<file path="config.mk">
export PLATFORM = ihp-sg13g2
export DESIGN_NAME = seq_det_arbiter
export DESIGN_NICKNAME = d
export VERILOG_FILES = /design/src/rtl/seq_det_arbiter.sv
export SDC_FILE = /design/constraint.sdc
export NUM_CORES = 1
export LEC_CHECK = 0
export CAP_MARGIN = 20
export CORE_UTILIZATION = 43
export DETAILED_ROUTE_END_ITERATION = 16
export DONT_BUFFER_PORTS = 1
export GPL_TIMING_DRIVEN = 0
export PLACE_DENSITY = 0.57
export SYNTH_ARGS = -nofsm -noshare
export SYNTH_HDL_FRONTEND = slang
export SYNTH_SLANG_ARGS = --single-unit
</file>
<file path="constraint.sdc">
create_clock -name clk -period 2 [get_ports clk]
set_clock_uncertainty 0.15 [all_clocks]
set_input_delay 0.3 -clock clk [delete_from_list [all_inputs] [get_ports clk]]
set_output_delay 0.3 -clock clk [all_outputs]
set_load 0.03 [all_outputs]
</file>
<file path="src/rtl/seq_det_arbiter.sv">
// Round-robin scheduler for a shared serial pattern matcher: grants one of two
// requesters, shifts its word MSB-first through an overlapping matcher, counts hits.
module seq_det_arbiter #(
    parameter int               WORD_W  = 8,
    parameter int               PAT_W   = 5,
    parameter logic [PAT_W-1:0] PATTERN = 5'b10101,
    parameter int               CNT_W   = 4
) (
    input  logic              clk,
    input  logic              reset,
    input  logic              req0,
    input  logic [WORD_W-1:0] data0,
    input  logic              req1,
    input  logic [WORD_W-1:0] data1,
    output logic              gnt0,
    output logic              gnt1,
    output logic              busy,
    output logic              z,
    output logic              done,
    output logic              done_id,
    output logic [CNT_W-1:0]  match_cnt
);

    localparam int BC_W = $clog2(WORD_W + 1);

    typedef enum logic [1:0] {
        S_IDLE  = 2'd0,
        S_SHIFT = 2'd1,
        S_DONE  = 2'd2
    } state_t;

    state_t             state_q, state_d;
    logic               rr_q, rr_d;
    logic [WORD_W-1:0]  shift_q, shift_d;
    logic [PAT_W-1:0]   hist_q, hist_d;
    logic [PAT_W-1:0]   hist_new;
    logic [BC_W-1:0]    bitcnt_q, bitcnt_d;
    logic               gnt0_q, gnt0_d;
    logic               gnt1_q, gnt1_d;
    logic               busy_q, busy_d;
    logic               z_q, z_d;
    logic               done_q, done_d;
    logic               id_q, id_d;
    logic [CNT_W-1:0]   cnt_q, cnt_d;

    // State and registered outputs; reset also aborts any running job silently.
    always_ff @(posedge clk or posedge reset) begin
        if (reset) begin
            state_q  <= S_IDLE;
            rr_q     <= 1'b0;
            shift_q  <= '0;
            hist_q   <= '0;
            bitcnt_q <= '0;
            gnt0_q   <= 1'b0;
            gnt1_q   <= 1'b0;
            busy_q   <= 1'b0;
            z_q      <= 1'b0;
            done_q   <= 1'b0;
            id_q     <= 1'b0;
            cnt_q    <= '0;
        end else begin
            state_q  <= state_d;
            rr_q     <= rr_d;
            shift_q  <= shift_d;
            hist_q   <= hist_d;
            bitcnt_q <= bitcnt_d;
            gnt0_q   <= gnt0_d;
            gnt1_q   <= gnt1_d;
            busy_q   <= busy_d;
            z_q      <= z_d;
            done_q   <= done_d;
            id_q     <= id_d;
            cnt_q    <= cnt_d;
        end
    end

    // Arbitration, serialization and match counting.
    always_comb begin
        state_d  = state_q;
        rr_d     = rr_q;
        shift_d  = shift_q;
        hist_d   = hist_q;
        bitcnt_d = bitcnt_q;
        gnt0_d   = 1'b0;
        gnt1_d   = 1'b0;
        z_d      = 1'b0;
        done_d   = 1'b0;
        id_d     = id_q;
        cnt_d    = cnt_q;
        hist_new = {hist_q[PAT_W-2:0], shift_q[WORD_W-1]};

        case (state_q)
            S_IDLE: begin
                // rr_q == 0 means requester 0 wins a tie.
                if (req0 && (!req1 || !rr_q)) begin
                    shift_d  = data0;
                    hist_d   = '0;
                    bitcnt_d = '0;
                    cnt_d    = '0;
                    id_d     = 1'b0;
                    gnt0_d   = 1'b1;
                    rr_d     = 1'b1;
                    state_d  = S_SHIFT;
                end else if (req1) begin
                    shift_d  = data1;
                    hist_d   = '0;
                    bitcnt_d = '0;
                    cnt_d    = '0;
                    id_d     = 1'b1;
                    gnt1_d   = 1'b1;
                    rr_d     = 1'b0;
                    state_d  = S_SHIFT;
                end else begin
                    state_d  = S_IDLE;
                end
            end
            S_SHIFT: begin
                shift_d  = {shift_q[WORD_W-2:0], 1'b0};
                hist_d   = hist_new;
                bitcnt_d = bitcnt_q + BC_W'(1);
                // bitcnt_q is the count before this bit, so PAT_W-1 means a full pattern is in.
                if ((bitcnt_q >= BC_W'(PAT_W - 1)) && (hist_new == PATTERN)) begin
                    z_d = 1'b1;
                    if (cnt_q != {CNT_W{1'b1}}) begin
                        cnt_d = cnt_q + CNT_W'(1);
                    end else begin
                        cnt_d = cnt_q;
                    end
                end else begin
                    z_d = 1'b0;
                end
                if (bitcnt_q == BC_W'(WORD_W - 1)) begin
                    state_d = S_DONE;
                end else begin
                    state_d = S_SHIFT;
                end
            end
            S_DONE: begin
                done_d  = 1'b1;
                state_d = S_IDLE;
            end
            default: begin
                state_d = S_IDLE;
            end
        endcase

        busy_d = (state_d != S_IDLE);
    end

    assign gnt0      = gnt0_q;
    assign gnt1      = gnt1_q;
    assign busy      = busy_q;
    assign z         = z_q;
    assign done      = done_q;
    assign done_id   = id_q;
    assign match_cnt = cnt_q;

endmodule

</file>
==> metrics.md, run 1 <==
| Metric | Value |
|---|---|
| Status | finished, final reports clean |
| Global Route Usage Sum | 5.37% |
| Total power | 1.77 mW |
| Setup crit end kind | flop |
| Slew Viols, Final | 0 |
| Die width | 111 µm |
| Worst flop-to-flop path endpoint | shift_q[7]$_DFFE_PP0P_ |
| Hold Path End | gnt1$_DFF_PP0_ |
| Yosys reg bits | 29 |
| Final setup margin | 0.452 ns |
| HPWL after DPL | 3340 µm |
| Share of the synthesized area in the top cell type | 57.0% |
| Routed WL | 4370 µm |
| Synth cell types | 26 |
| Design area | 0.00273 mm² |
| Commonest cells in the netlist | dfrbpq_1, inv_1, a21oi_1 |
| Worst-margin pin slew | 0.223 ns |
| First-pass GRT wire length | 6890 µm |
| Sum Neg Setup Slack | 0 ns |
| Worst path slowest cell | dfrbpq_1 |
| Syn_nets | 166 |
| Post-synthesis sequential area ratio | 57.0% |
| Inserted Diodes | 0 |
| Vias | 1066 |
| Placed cell area | 0.00258 mm² |
| Fillers | 331 |
| Total CTS buffers | 9 |
| WP data arrival | 1.49 ns |
| CP Buf/Inv Count | 4 |
| Synth-to-Final Area Change | 9.39% |
| Top cells by area, synth | dfrbpq_1, a21oi_1, a22oi_1 |
| Ys flop type | dfrbpq_1 |
| Lkg Pwr | 179 nW |
| # setup viols final | 0 |
| DRC | 0 |
| Taps Inserted | 0 |
| RD Place Congestion | 0.558 |
| Final Hold Vio Count | 0 |
| Worst R2R Start | state_q[0]$_DFF_PP0_ |
| RSZ-0062 raised after global routing | false |
| Kind of critical path | reg2reg |
| Resized cells post-CTS | 0 |
| Sink Count | 29 |
| Worst Setup SP | state_q[0]$_DFF_PP0_ |
| Area of the multi-input gates | 876 µm² |
| Pre-Repair DR Iteration Count | 4 |
| Mapped Cells | 146 |
| Critical path peak fanout | 8 |
| Die height | 111 µm |
| Fraction of layout cells with a size suffix above 1 | 11.2% |
| Cell Area, Synth | 0.00249 mm² |
| TritonCTS clock tree | done |
| Leading area contributor after synthesis | dfrbpq_1 |
| Initial antenna violation count | 0 |
| Max-fanout violation count | 0 |
| IO Port Bufs | 0 |
| Max-Cap Viols | 0 |
| DR WL/cell | 25.7 µm |
| Max Clk Rate | 0.646 GHz |
| Nets | 189 |
| Minimum clock period | 1.55 ns |
| DR iter-0 viols | 54 |
| Worst setup SP type | flop |
| Most frequent CP cell | buf_1 |
| Period utilization | 77.4% |
| Mean Syn Cell Area | 17.1 µm² |
| Clk Tree Root Cell | buf_4 |
| Number of top-level pins | 30 |
| Worst-path cell chain | nor3_1, or2_2, buf_4, buf_1, buf_8, buf_1, a22oi_1, o21ai_1 |
| Peak supply drop | 4.09 mV |
| Most numerous cell in the Yosys netlist | dfrbpq_1 |
| Vias in the first global route | 1106 |
| Crit path max-delay family | buffers and inverters |
| Setup WS pre-CTS | 0.434 ns |
| Hold depth | 2 |
| Clock Latency Late Sink | 0.22 ns |
| Clk slew on worst S/H paths | 0.04 ns |
| Critical Path RT | 1.94 ns |
| Hold Startpoint | req1 |
| Rows | 19 |
| Worst r2r path cells | 8 |
| Reg-to-reg slack, setup | 0.45 ns |
| Power Dens Cells | 647 mW/mm² |
| Slew headroom | 91.1% |
| WHS | 0.0248 ns |
| Ys Warns | 1 |
| DR vias/cell | 6.27 |
| Initial Util | 45.8% |
| Die footprint | 0.0124 mm² |
| Routed Antenna Nets | 0 |
| Sequential cell area | 0.00142 mm² |
| Core area | 0.00545 mm² |
| Htree depth | 3 |
| Pin count of the biggest net entering global routing | 9 |
| Crit path largest cell delay | 0.24 ns |
| Grt total ovfl | 0 |
| Clock Path Buffers | 2 |
| Setup bufs post-CTS | 0 |
| Hold Buf Count CTS | 0 |
| HP Class | in2reg |
==> where the power goes <==
| group | switching (mW) | internal (mW) |
|---|---|---|
| clock network | 0.138 | 0.168 |
| logic | 0.171 | 0.137 |
| registers | 0.118 | 1.03 |
| total | 0.426 | 1.34 |
==> layer usage <==
layer / vias up / global-route usage (%) / part of all wire, % / wire (µm)
Metal1: 569 / - / - / -
Metal4: 0 / 0 / 0.78 / 34
Metal5: - / 0 / 0 / 0
Metal3: 12 / 9.00 / 48 / 2080
Metal2: 485 / 13.0 / 52 / 2260
==> state kept, by name, summed over array words and instances, names as in the netlist <==
signal	cells
gnt1	1
match_cnt	4
z	1
gnt0	1
shift_q	8
done_id	1
rr_q	1
bitcnt_q	4
busy	1
state_q	2
hist_q	4
done	1
==> cell usage in the layout (no fill, tap or decap), drive strengths merged <==
| cell type | synthesis | routed |
|---|---|---|
| dfrbpq | 29 | 29 |
| buf | 7 | 28 |
| inv | 21 | 24 |
| a21oi | 20 | 20 |
| a22oi | 13 | 13 |
| o21ai | 13 | 13 |
| nand2 | 8 | 8 |
| nor3 | 6 | 6 |
| nor2 | 6 | 6 |
| and2 | 4 | 4 |
| a21o | 4 | 4 |
| nand3 | 3 | 3 |
| nand2b | 3 | 3 |
| or4 | 2 | 2 |
| nor4 | 2 | 2 |
| or2 | 1 | 1 |
| nand3b | 1 | 1 |
| and4 | 1 | 1 |
| xnor2 | 1 | 1 |
| xor2 | 1 | 1 |
==> area by class of cell <==
cell class                 instances  area share (%)
buffer                             7            2.99
clock buffer                       9            4.79
clock inverter                     3           0.599
inverter                          21            4.19
multi-input combinational         89            32.1
sequential                        29            52.1
timing repair buffer              12            3.19
==> through the flow <==
stage / cells / utilization [%]
after global routing: 170 / 50.1
final: 170 / 50.1
after CTS: 170 / 50.1
after detailed placement: 158 / 47.4
after floorplan: 146 / -
after global placement: 146 / 45.8
==> cell families (layout without fill, tap and decap cells) <==
group / Yosys count / in the layout / synth area share, %
AO/OA/AOI/OAI: 50 / 50 / 19.7
AND/OR/NAND/NOR: 37 / 37 / 14.3
flip-flops: 29 / 29 / 57.0
buffers and inverters: 28 / 52 / 7.86
XOR/XNOR: 2 / 2 / 1.16
==> how the worst max path moves through the flow <==
| stage | slack (ns) | to | depth (start not counted) |
|---|---|---|---|
| floorplan | 0.84 | bitcnt_q[0]$_DFFE_PP0P_ | 1 |
| global route | 0.30 | shift_q[7]$_DFFE_PP0P_ | 8 |
| finish | 0.45 | shift_q[7]$_DFFE_PP0P_ | 8 |
| CTS | 0.46 | shift_q[7]$_DFFE_PP0P_ | 8 |
| global placement | 0.67 | done_id$_DFFE_PP0P_ | 1 |
| detailed placement | 0.43 | shift_q[7]$_DFFE_PP0P_ | 8 |
Note: power is estimated with default switching activity, not from simulation.
==> run 2, diff against run 1 <==
--- a/config.mk
+++ b/config.mk
@@ -5,6 +5,7 @@
 export SDC_FILE = /design/constraint.sdc
 export NUM_CORES = 1
 export LEC_CHECK = 0
+export ABC_AREA = 1
 export CAP_MARGIN = 20
 export CORE_UTILIZATION = 43
 export DETAILED_ROUTE_END_ITERATION = 16
==> constraint.sdc (replaced) <==
create_clock -name clk -period 1.6 [get_ports clk]
set_clock_uncertainty 0.15 [all_clocks]
set_input_delay 0.24 -clock clk [delete_from_list [all_inputs] [get_ports clk]]
set_output_delay 0.24 -clock clk [all_outputs]
set_load 0.03 [all_outputs]
==> run 2 against run 1 <==
  * Critical path depth is the same
  * Sequential cell count stayed put
  * First-iteration DRC count fell by 30%
  * Critical path type unchanged
  * Cell count increased by 6.5%
  * Combinational power up 62%
  * Maximum frequency grew 26%
  * Global-route usage decreased by 0.12 points
==> metrics.md, run 2 <==
| Metric | Value |
|---|---|
| Power Dens Cells | 870 mW/mm² |
| Cell Area, Synth | 0.00251 mm² |
| WP data arrival | 1.17 ns |
| Largest register FFs | 8 |
| XOR/XNOR Fraction of Synth Area | 0% |
| DR WL/cell | 23.6 µm |
| Ys Warns | 1 |
| Routed Antenna Nets | 0 |
| Fraction of layout cells with a size suffix above 1 | 13.8% |
| Largest Register | shift_q |
| Max Clk Rate | 0.811 GHz |
| Setup crit end kind | flop |
| Worst path slowest cell | dfrbpq_1 |
| Minimum clock period | 1.23 ns |
| # setup viols final | 0 |
| Nets | 200 |
| Top cells by area, synth | dfrbpq_1, nand2_1, o21ai_1 |
| Crit path max-delay family | buffers and inverters |
| Die height | 111 µm |
| Die footprint | 0.0124 mm² |
| IO Port Bufs | 0 |
| Final setup margin | 0.367 ns |
| Finished Core Util | 50.2% |
| Share of the synthesized area in the top cell type | 56.7% |
| Most frequent CP cell | inv_2 |
| Global Route Usage Sum | 5.25% |
| Pre-Repair DR Iteration Count | 4 |
| Synth cell types | 23 |
| Complex-gate fraction of the synthesized area | 12.9% |
| Leading area contributor after synthesis | dfrbpq_1 |
| Most numerous cell in the Yosys netlist | nand2_1 |
| Vias in the first global route | 1105 |
| Total power | 2.38 mW |
| Mux cell area share after synthesis | 0% |
| Sink Count | 29 |
| Critical Path RT | 1.54 ns |
| Ys flop type | dfrbpq_1 |
| Placed cell area | 0.00259 mm² |
| Clock Path Buffers | 2 |
| Kind of critical path | reg2reg |
| Number of top-level pins | 30 |
| Clk slew on worst S/H paths | 0.04 ns |
| TritonCTS clock tree | done |
| Mean Syn Cell Area | 15.9 µm² |
| Clk Tree Root Cell | buf_4 |
| HP Class | in2reg |
| Simple-gate share of the synthesized area | 23.2% |
| Commonest cells in the netlist | nand2_1, dfrbpq_1, o21ai_1 |
| DR iter-0 viols | 38 |
| Design area | 0.00273 mm² |
| Sum Neg Setup Slack | 0 ns |
| Worst-margin pin slew | 0.231 ns |
| Routed WL | 4280 µm |
| Layout Cells excl Fill | 181 |
| Placed Cells | 169 |
| Max-fanout violation count | 0 |
| Initial Util | 46.0% |
| Rows | 19 |
| Metal3 Usage GRT | 8.65% |
| Syn_nets | 178 |
| Post-synthesis sequential area ratio | 56.7% |
| Taps Inserted | 0 |
| Max-Cap Viols | 0 |
| Grt total ovfl | 0 |
| CP Buf/Inv Count | 4 |
| Hold Buf Count CTS | 0 |
| Lkg Pwr | 182 nW |
| Critical path peak fanout | 8 |
| Core area | 0.00545 mm² |
| Vias | 1065 |
| Worst-path cell chain | inv_2, nor2_2, inv_2, nand2_2, buf_8, buf_1, nand3_1, a22oi_1 |
| Inserted Diodes | 0 |
| Pin count of the biggest net entering global routing | 9 |
| Leading cell type in the layout, fill and taps excluded | nand2_1 |
| WHS | 0.0242 ns |
| Most used cells in the layout excluding fill and tap cells | nand2_1, dfrbpq_1, inv_1, o21ai_1, nor2_1 |
| Peak supply drop | 6.38 mV |
| Metal4 Use GR | 0% |
| RD Place Congestion | 0.522 |
| Total CTS buffers | 9 |
| DRC | 0 |
| Synth-to-Final Area Change | 9.04% |
| Setup WS pre-CTS | 0.371 ns |
| HPWL after DPL | 3340 µm |
| RSZ-0062 raised after global routing | false |
| Worst setup SP type | flop |
| Period utilization | 77.1% |
| GR Layer Usage Metal2 | 12.9% |
| Slew headroom | 90.8% |
| Mapped Cells | 158 |
| Final Hold Vio Count | 0 |
| Status | finished, final reports clean |
| DR vias/cell | 5.88 |
| Crit path largest cell delay | 0.22 ns |
| Slew Viols, Final | 0 |
| GR peak layer | Metal2 |
| Resized cells post-CTS | 0 |
| Clock Latency Late Sink | 0.22 ns |
| Yosys reg bits | 29 |
| First-pass GRT wire length | 6800 µm |
| Main combinational cell family by area after synthesis | simple AND/OR/NAND/NOR gates |
| Setup bufs post-CTS | 0 |
| Initial antenna violation count | 0 |
| Die width | 111 µm |
| Htree depth | 3 |
## run 2: changes by cell type in the layout (fill, tap and decap cells not counted), sizes merged, moves of 4 or more
cell,before,now
nor2,6,17
buf,28,24
nand2,8,35
a21oi,20,7
o21ai,13,19
nor2b,0,4
a22oi,13,4
## run 2: cells by family (layout without fill, tap and decap cells)
logic type,count (synthesis),count (layout)
flip-flops,29,29
buffers and inverters,25,48
AND/OR/NAND/NOR,71,71
AO/OA/AOI/OAI,33,33
## run 2: metal layers
metal	up-vias	routed length [µm]	part of all wire, %
Metal5	-	0	0
Metal1	574	-	-
Metal2	469	2210	52
Metal3	22	1950	45
Metal4	0	121	2.8
## run 2: final timing paths
kind                                       start                      end  slack (ns)  depth (start not counted)
setup / recovery            state_q[0]$_DFF_PP0_  bitcnt_q[2]$_DFFE_PP0P_        0.37                          8
hold / removal                          data0[6]   shift_q[6]$_DFFE_PP0P_        0.02                          2
setup reg to reg            state_q[0]$_DFF_PP0_  bitcnt_q[2]$_DFFE_PP0P_        0.37                          8
hold reg to reg            hist_q[1]$_DFFE_PP0P_    hist_q[2]$_DFFE_PP0P_        0.14                          2
max in group asynchronous                  reset     state_q[1]$_DFF_PP0_        0.88                          3
min in group asynchronous                  reset           gnt0$_DFF_PP0_        0.30                          3
## run 2: cell type report
type,instances,area (µm²)
Buffer,4,61.7
Clock buffer,9,131
Clock inverter,3,16.3
Fill cell,320,2710
Inverter,21,122
Multi-Input combinational cell,104,904
Sequential cell,29,1420
Timing Repair Buffer,11,79.8
## run 2: power by group
part	internal [mW]	total [mW]	switching, mW
Sequential	1.33	1.49	0.164
Combinational	0.210	0.500	0.290
Clock	0.211	0.386	0.175
Total	1.75	2.38	0.629
## run 2: worst reg2reg max path, delay by kind of cell (launching register included)
family / cells / stage delay [ns]
compound gates: 1 / 0.10
buf+inv: 4 / 0.35
flops: 1 / 0.22
simple gates: 3 / 0.29
